`src/rtl/lif_pkg.sv`:
```
// ============================================================================
// lif_pkg : shared types and width/saturation helpers for the LIF neuron family
// Rev 1.0 : initial release
// ============================================================================
`default_nettype none

package lif_pkg;

  typedef enum logic [0:0] {
    ST_INTEGRATE  = 1'b0,
    ST_REFRACTORY = 1'b1
  } lif_state_t;

  // Width of a masked signed sum of n_in weights of w bits, with one spare bit
  function automatic int sum_width(input int n_in, input int w);
    return w + $clog2(n_in) + 1;
  endfunction

  function automatic int max_int(input int a, input int b);
    return (a > b) ? a : b;
  endfunction

  // Bits needed to hold 0..maxval, never less than one
  function automatic int bits_for(input int maxval);
    return (maxval < 1) ? 1 : $clog2(maxval + 1);
  endfunction

  function automatic int sat_add(input int a, input int b, input int ceil);
    return (a + b > ceil) ? ceil : a + b;
  endfunction

  function automatic int floor_dec(input int a);
    return (a > 0) ? a - 1 : 0;
  endfunction

endpackage

`default_nettype wire

```
`src/rtl/lif_syn_sum.sv`:
```
// ============================================================================
// lif_syn_sum : combinational masked signed summation of N_IN synaptic weights
// Rev 1.0 : initial release
// ============================================================================
`default_nettype none

module lif_syn_sum
  import lif_pkg::*;
#(
  parameter int N_IN    = 3,
  parameter int W_WIDTH = 4,
  localparam int SUM_W  = sum_width(N_IN, W_WIDTH)
) (
  input  logic                      [N_IN-1:0] spike_i,
  input  logic              [N_IN*W_WIDTH-1:0] weights_i,
  output logic signed              [SUM_W-1:0] sum_o
);

  always_comb begin
    sum_o = '0;
    for (int i = 0; i < N_IN; i++) begin
      if (spike_i[i]) begin
        sum_o = sum_o + {{(SUM_W-W_WIDTH){weights_i[i*W_WIDTH+W_WIDTH-1]}},
                         weights_i[i*W_WIDTH +: W_WIDTH]};
      end
    end
  end

endmodule

`default_nettype wire

```
`src/rtl/lif_neuron_n.sv`:
```
// ============================================================================
// lif_neuron_n : N-input leaky integrate-and-fire neuron with refractory period
// Optional adaptive threshold enabled by defining LIF_ADAPT_EN.
// Rev 1.0 : initial release
// ============================================================================
`default_nettype none

module lif_neuron_n
  import lif_pkg::*;
#(
  parameter int N_IN      = 3,
  parameter int W_WIDTH   = 4,
  parameter int V_WIDTH   = 8,
  parameter int V_REST    = 6,
  parameter int V_LEAK    = 1,
  parameter int V_THRESH  = 14,
  parameter int T_REF     = 2,
  parameter int ADAPT_INC = 4,
  parameter int ADAPT_MAX = 15
) (
  input  logic                      clk,
  input  logic                      rst_n,
  input  logic                      en,
  input  logic           [N_IN-1:0] spike_in,
  input  logic   [N_IN*W_WIDTH-1:0] weights,
  output logic                      spike_out,
  output logic        [V_WIDTH-1:0] v_mem,
  output logic                      refractory
);

  localparam int SUM_W  = sum_width(N_IN, W_WIDTH);
  localparam int CALC_W = max_int(V_WIDTH, SUM_W) + 2;
  localparam int CNT_W  = bits_for(T_REF);

  localparam logic        [V_WIDTH-1:0] REST_V = V_WIDTH'(V_REST);
  localparam logic signed  [CALC_W-1:0] REST_S = CALC_W'(V_REST);
  localparam logic signed  [CALC_W-1:0] LEAK_S = CALC_W'(V_LEAK);

  if (N_IN < 1 || V_REST >= V_THRESH || V_THRESH >= 2**V_WIDTH || T_REF < 0
      || ADAPT_INC < 0 || ADAPT_MAX < 0) begin : g_param_chk
    $error("lif_neuron_n: illegal parameter combination");
  end

  lif_state_t               state_q, state_d;
  logic       [V_WIDTH-1:0] v_mem_q, v_mem_d;
  logic         [CNT_W-1:0] cnt_q, cnt_d;
  logic                     spike_q, spike_d;

  logic signed  [SUM_W-1:0] syn_sum;
  logic signed [CALC_W-1:0] v_next;
  logic signed [CALC_W-1:0] th_eff;

  lif_syn_sum #(
    .N_IN    (N_IN),
    .W_WIDTH (W_WIDTH)
  ) u_syn_sum (
    .spike_i   (spike_in),
    .weights_i (weights),
    .sum_o     (syn_sum)
  );

  // Widened so neither a large excitatory sum nor inhibition wraps before compare
  assign v_next = $signed({{(CALC_W-V_WIDTH){1'b0}}, v_mem_q})
                + $signed({{(CALC_W-SUM_W){syn_sum[SUM_W-1]}}, syn_sum})
                - LEAK_S;

`ifdef LIF_ADAPT_EN
  localparam int ADAPT_WIDTH = bits_for(ADAPT_MAX);

  if (V_THRESH + ADAPT_MAX >= 2**V_WIDTH) begin : g_adapt_range_chk
    $error("lif_neuron_n: V_THRESH+ADAPT_MAX must fit in V_WIDTH");
  end

  logic [ADAPT_WIDTH-1:0] offset_q, offset_d;

  always_comb begin
    offset_d = offset_q;
    if (en) begin
      if (spike_d) offset_d = ADAPT_WIDTH'(sat_add(int'(offset_q), ADAPT_INC, ADAPT_MAX));
      else         offset_d = ADAPT_WIDTH'(floor_dec(int'(offset_q)));
    end
  end

  always_ff @(posedge clk or negedge rst_n) begin
    if (!rst_n) offset_q <= '0;
    else        offset_q <= offset_d;
  end

  assign th_eff = CALC_W'(V_THRESH) + $signed({{(CALC_W-ADAPT_WIDTH){1'b0}}, offset_q});
`else
  assign th_eff = CALC_W'(V_THRESH);
`endif

  always_comb begin
    state_d = state_q;
    v_mem_d = v_mem_q;
    cnt_d   = cnt_q;
    spike_d = 1'b0;
    if (en) begin
      case (state_q)
        ST_INTEGRATE: begin
          if (v_next >= th_eff) begin
            spike_d = 1'b1;
            v_mem_d = REST_V;
            if (T_REF > 0) begin
              cnt_d   = CNT_W'(T_REF);
              state_d = ST_REFRACTORY;
            end
          end else if (v_next < REST_S) begin
            v_mem_d = REST_V;
          end else begin
            v_mem_d = v_next[V_WIDTH-1:0];
          end
        end
        ST_REFRACTORY: begin
          v_mem_d = REST_V;
          cnt_d   = cnt_q - CNT_W'(1);
          if (cnt_q == CNT_W'(1)) state_d = ST_INTEGRATE;
        end
        default: state_d = ST_INTEGRATE;
      endcase
    end
  end

  always_ff @(posedge clk or negedge rst_n) begin
    if (!rst_n) begin
      state_q <= ST_INTEGRATE;
      v_mem_q <= REST_V;
      cnt_q   <= '0;
      spike_q <= 1'b0;
    end else begin
      state_q <= state_d;
      v_mem_q <= v_mem_d;
      cnt_q   <= cnt_d;
      spike_q <= spike_d;
    end
  end

  assign spike_out  = spike_q;
  assign v_mem      = v_mem_q;
  assign refractory = (state_q == ST_REFRACTORY);

endmodule

`default_nettype wire
```
`config.mk`:
```
export PLATFORM = asap7
export DESIGN_NAME = lif_neuron_n
export DESIGN_NICKNAME = d
export VERILOG_FILES = /design/src/rtl/lif_pkg.sv /design/src/rtl/lif_syn_sum.sv /design/src/rtl/lif_neuron_n.sv
export SDC_FILE = /design/constraint.sdc
export NUM_CORES = 1
export LEC_CHECK = 0
export ABC_AREA = 1
export BUFFER_PORTS_ARGS = -buffer_cell BUFx2_ASAP7_75t_R
export CAP_MARGIN = 15
export CORE_ASPECT_RATIO = 0.75
export CORE_MARGIN = 2
export CORE_UTILIZATION = 41
export CORNER = BC
export DETAILED_ROUTE_END_ITERATION = 7
export SETUP_SLACK_MARGIN = 10.0
export SLEW_MARGIN = 40
export SYNTH_ARGS = -nofsm -noshare
export SYNTH_HDL_FRONTEND = slang
export SYNTH_SLANG_ARGS = --single-unit
```
`constraint.sdc`:
```
# times in ps, capacitances in fF
create_clock -name clk -period 1645 [get_ports clk]
set_clock_uncertainty 5 [all_clocks]
set_input_delay 411.25 -clock clk [delete_from_list [all_inputs] [get_ports clk]]
set_output_delay 411.25 -clock clk [all_outputs]
set_load 5 [all_outputs]
```
==> results.cfg <==
[logic_synthesis]
synthTopCellsByCount = 29 x INVx1, 14 x NAND2x1, 14 x OAI21x1, 12 x AOI21x1, 11 x FAx1
yosysMostFrequentCell = INVx1
post-synth-top-area-cell = DFFASRHQNx1
syn_inst = 156
ys_ff_latch = 8
ys.flop_type = DFFASRHQNx1
ys_types = 33
async_flop_share_pct = 100
yosys.area.top_type_share_pct = 16.4
synth.cell_area_sq_um = 18.5
yosysWarnings = 1
synthTopCellsByArea = DFFASRHQNx1 16%, FAx1 12%, OAI21x1 8.8%
seq_area_frac_synth_pct = 16.4
synth.avg_cell_area_sq_um = 0.118

[floorplanning]
die_w_microns = 11.8
core_area_sq_um = 41.4
rows = 20
die_area_sq_um = 115
initial_utilization_pct = 44.6
die_h_microns = 9.81
io_pins = 28

[critical_path]
timing.rr.start = v_mem[2]$_DFFE_PN1P_
r2r-end = cnt_q[1]$_DFFE_PN0P_
r2r_slack_ps = 1227
worstSetupEndpointType = register
arrival_ps = 976
r2r_cells = 17
crit_required_ps = 1654
endpoint = cnt_q[1]$_DFFE_PN0P_
crit_type = input port to register
cp-start-kind = input port
crit_path_start = spike_in[0]
cp_max_fo = 6

[timing]
finalCriticalPeriod_ps = 967
setup_violations = 0
worstMarginPinSlew_ps = 57.8
holdWs_ps = 37.6
rsz0062_at_grt = false
finalCritPeriodShare_pct = 58.8
finalHoldViolCount = 0
drv_slew = 0
timing.fmax_mhz = 1030
fin_tns_setup_ps = 0
slew_headroom_pct = 81.9

[clock_tree]
clockBufferDepth = 2
clockRootBuffer = BUFx2
clk_latency_ps = 28
postCtsSetupRepairBufs = 0
clkTransAtPathRegs_ps = 11
cts-htree-levels = 1
cts_buffers = 3
cts_sinks = 8
hold_buffers = 0
cts_resized = 0
cts_tree = done

[route]
dr_wl_m4_microns = 32
via_count = 1265
viasPerCell = 5.62
dr_wl_m3_microns = 133
final_antenna_net_count = 0
dr.pass1.iters = 3
wl_m2_microns = 140
wl_per_cell_microns = 1.46
wl_microns = 329
drt-initial-drc-count = 6
drc_errors = 0

[min_path]
min_path_type = register to register

[power]
peakVddDrop_mv = 0.652
p_per_area_nw_per_um2 = 3520
p_leak_nw = 12.1

[global_routing]
grt_pass1_vias = 1221
grt_pass1_wl_microns = 570
grt_usage_pct = 3.74
grt_max_degree = 10
grt.overflow.total = 0

[final_layout]
syn_to_final_growth_pct = 15.0
fin_nets = 216
antenna_cells = 0
fill_cells = 254
drive_above_1_share_pct = 29.7

[outcome]
status = finished, final reports clean

[flow_run]
cap_viol_max_count = 0

[place]
gp_congestion = 0.554
io_buffers = 23
dp_hpwl_microns = 311
-- cell usage in the layout, fill, tap and decap left out --
master	Yosys	layout
INVx1	29	29
BUFx2	4	26
NAND2x1	14	14
OAI21x1	14	14
AOI21x1	12	12
FAx1	11	11
NOR2x1	8	8
DFFASRHQNx1	8	8
TIEHIx1	1	8
AND2x2	7	7
AO21x1	6	6
NAND2x2	4	4
NOR3x1	4	4
NAND3x1	4	4
TIELOx1	1	4
INVx2	3	3
OA21x2	3	3
XOR2x2	3	3
XOR2x1	3	3
INVx4	2	2
NOR2x2	2	2
INVx8	1	1
AND3x1	1	1
MAJx2	1	1
XNOR2x2	1	1
AND2x4	1	1
AND5x1	1	1
AND4x1	1	1
INVx3	1	1
OAI22x1	1	1
OR3x1	1	1
-- how the worst min path moves through the flow --
stage / startpoint / to / slack (ps) / depth (start not counted)
after CTS: cnt_q[0]$_DFFE_PN0P_ / cnt_q[0]$_DFFE_PN0P_ / 38 / 1
after detailed placement: cnt_q[0]$_DFFE_PN0P_ / cnt_q[0]$_DFFE_PN0P_ / 38 / 1
after global routing: cnt_q[0]$_DFFE_PN0P_ / cnt_q[0]$_DFFE_PN0P_ / 40 / 1
final: cnt_q[0]$_DFFE_PN0P_ / cnt_q[0]$_DFFE_PN0P_ / 38 / 1
after global placement: cnt_q[0]$_DFFE_PN0P_ / cnt_q[0]$_DFFE_PN0P_ / 37 / 1
after floorplan: cnt_q[0]$_DFFE_PN0P_ / cnt_q[0]$_DFFE_PN0P_ / 35 / 1
-- metrics by stage --
stage          power (mW)  setup slack [ps]  utilization [%]  cells  area (sq um)
2_1_floorplan      0.0642               711                -    166          18.9
3_3_place_gp       0.0699               658             50.8    222          21.0
3_5_place_dp       0.0705               648             50.8    222          21.0
4_1_cts            0.0754               676             51.3    225          21.2
5_1_grt            0.0783               651             51.3    225          21.2
6_report           0.0748               678             51.3    225          21.2
-- flip-flops by register name, summed over array words and instances, names as in the netlist --
register and flops:
refractory 1, cnt_q 2, spike_out 1, v_mem 4
-- routing by layer --
metal  part of all wire, %  GRT usage (%)  up-vias
M1                       -              -      496
M2                      43           8.94      677
M3                      40           6.14       73
M4                     9.7           1.57       19
M5                     6.7           1.83        0
M6                       0              0        0
M7                       0              0        -
-- power breakdown --
| group | total, mW | switching (mW) | leakage (nW) | internal (mW) |
|---|---|---|---|---|
| logic | 0.0561 | 0.0355 | 11.0 | 0.0206 |
| registers | 0.0138 | 0.00298 | 0.922 | 0.0109 |
| clock network | 0.00490 | 0.00246 | 0.130 | 0.00244 |
| total | 0.0748 | 0.0409 | 12.1 | 0.0339 |
-- cell families (layout without fill, tap and decap cells) --
group | after synthesis | after routing | share of synthesized area [%]
adder cells (fa/ha/maj) | 12 | 12 | 12.9
AO/OA/AOI/OAI | 36 | 36 | 21.7
other | 2 | 12 | 0.474
XOR/XNOR | 7 | 7 | 6.31
flip-flops | 8 | 8 | 16.4
buffers and inverters | 43 | 62 | 13.9
AND/OR/NAND/NOR | 48 | 48 | 28.3
-- layout make-up --
| class | count | area, sq um | share of cell area (%) |
|---|---|---|---|
| Tap cell | 40 | 1.17 | 5.49 |
| Clock buffer | 3 | 0.219 | 1.03 |
| Inverter | 36 | 1.84 | 8.65 |
| Timing Repair Buffer | 23 | 1.68 | 7.89 |
| Tie cell | 12 | 0.525 | 2.47 |
| Sequential cell | 8 | 3.03 | 14.3 |
| Multi-Input combinational cell | 103 | 12.8 | 60.2 |
-- critical path: stages --
cell	delay [ps]
BUFx2	19
NAND2x1	18
INVx1	9
NAND2x1	15
FAx1	51
NOR2x2	14
NOR2x2	13
FAx1	19
INVx1	12
FAx1	43
AND2x2	27
OAI21x1	19
NAND2x1	12
FAx1	24
FAx1	25
FAx1	21
INVx1	13
FAx1	32
FAx1	39
INVx1	9
AND5x1	36
NAND2x1	15
NAND2x1	13
INVx2	12
AOI21x1	25
OAI21x1	15
NAND2x2	9
(Power assumes the default switching activity.)
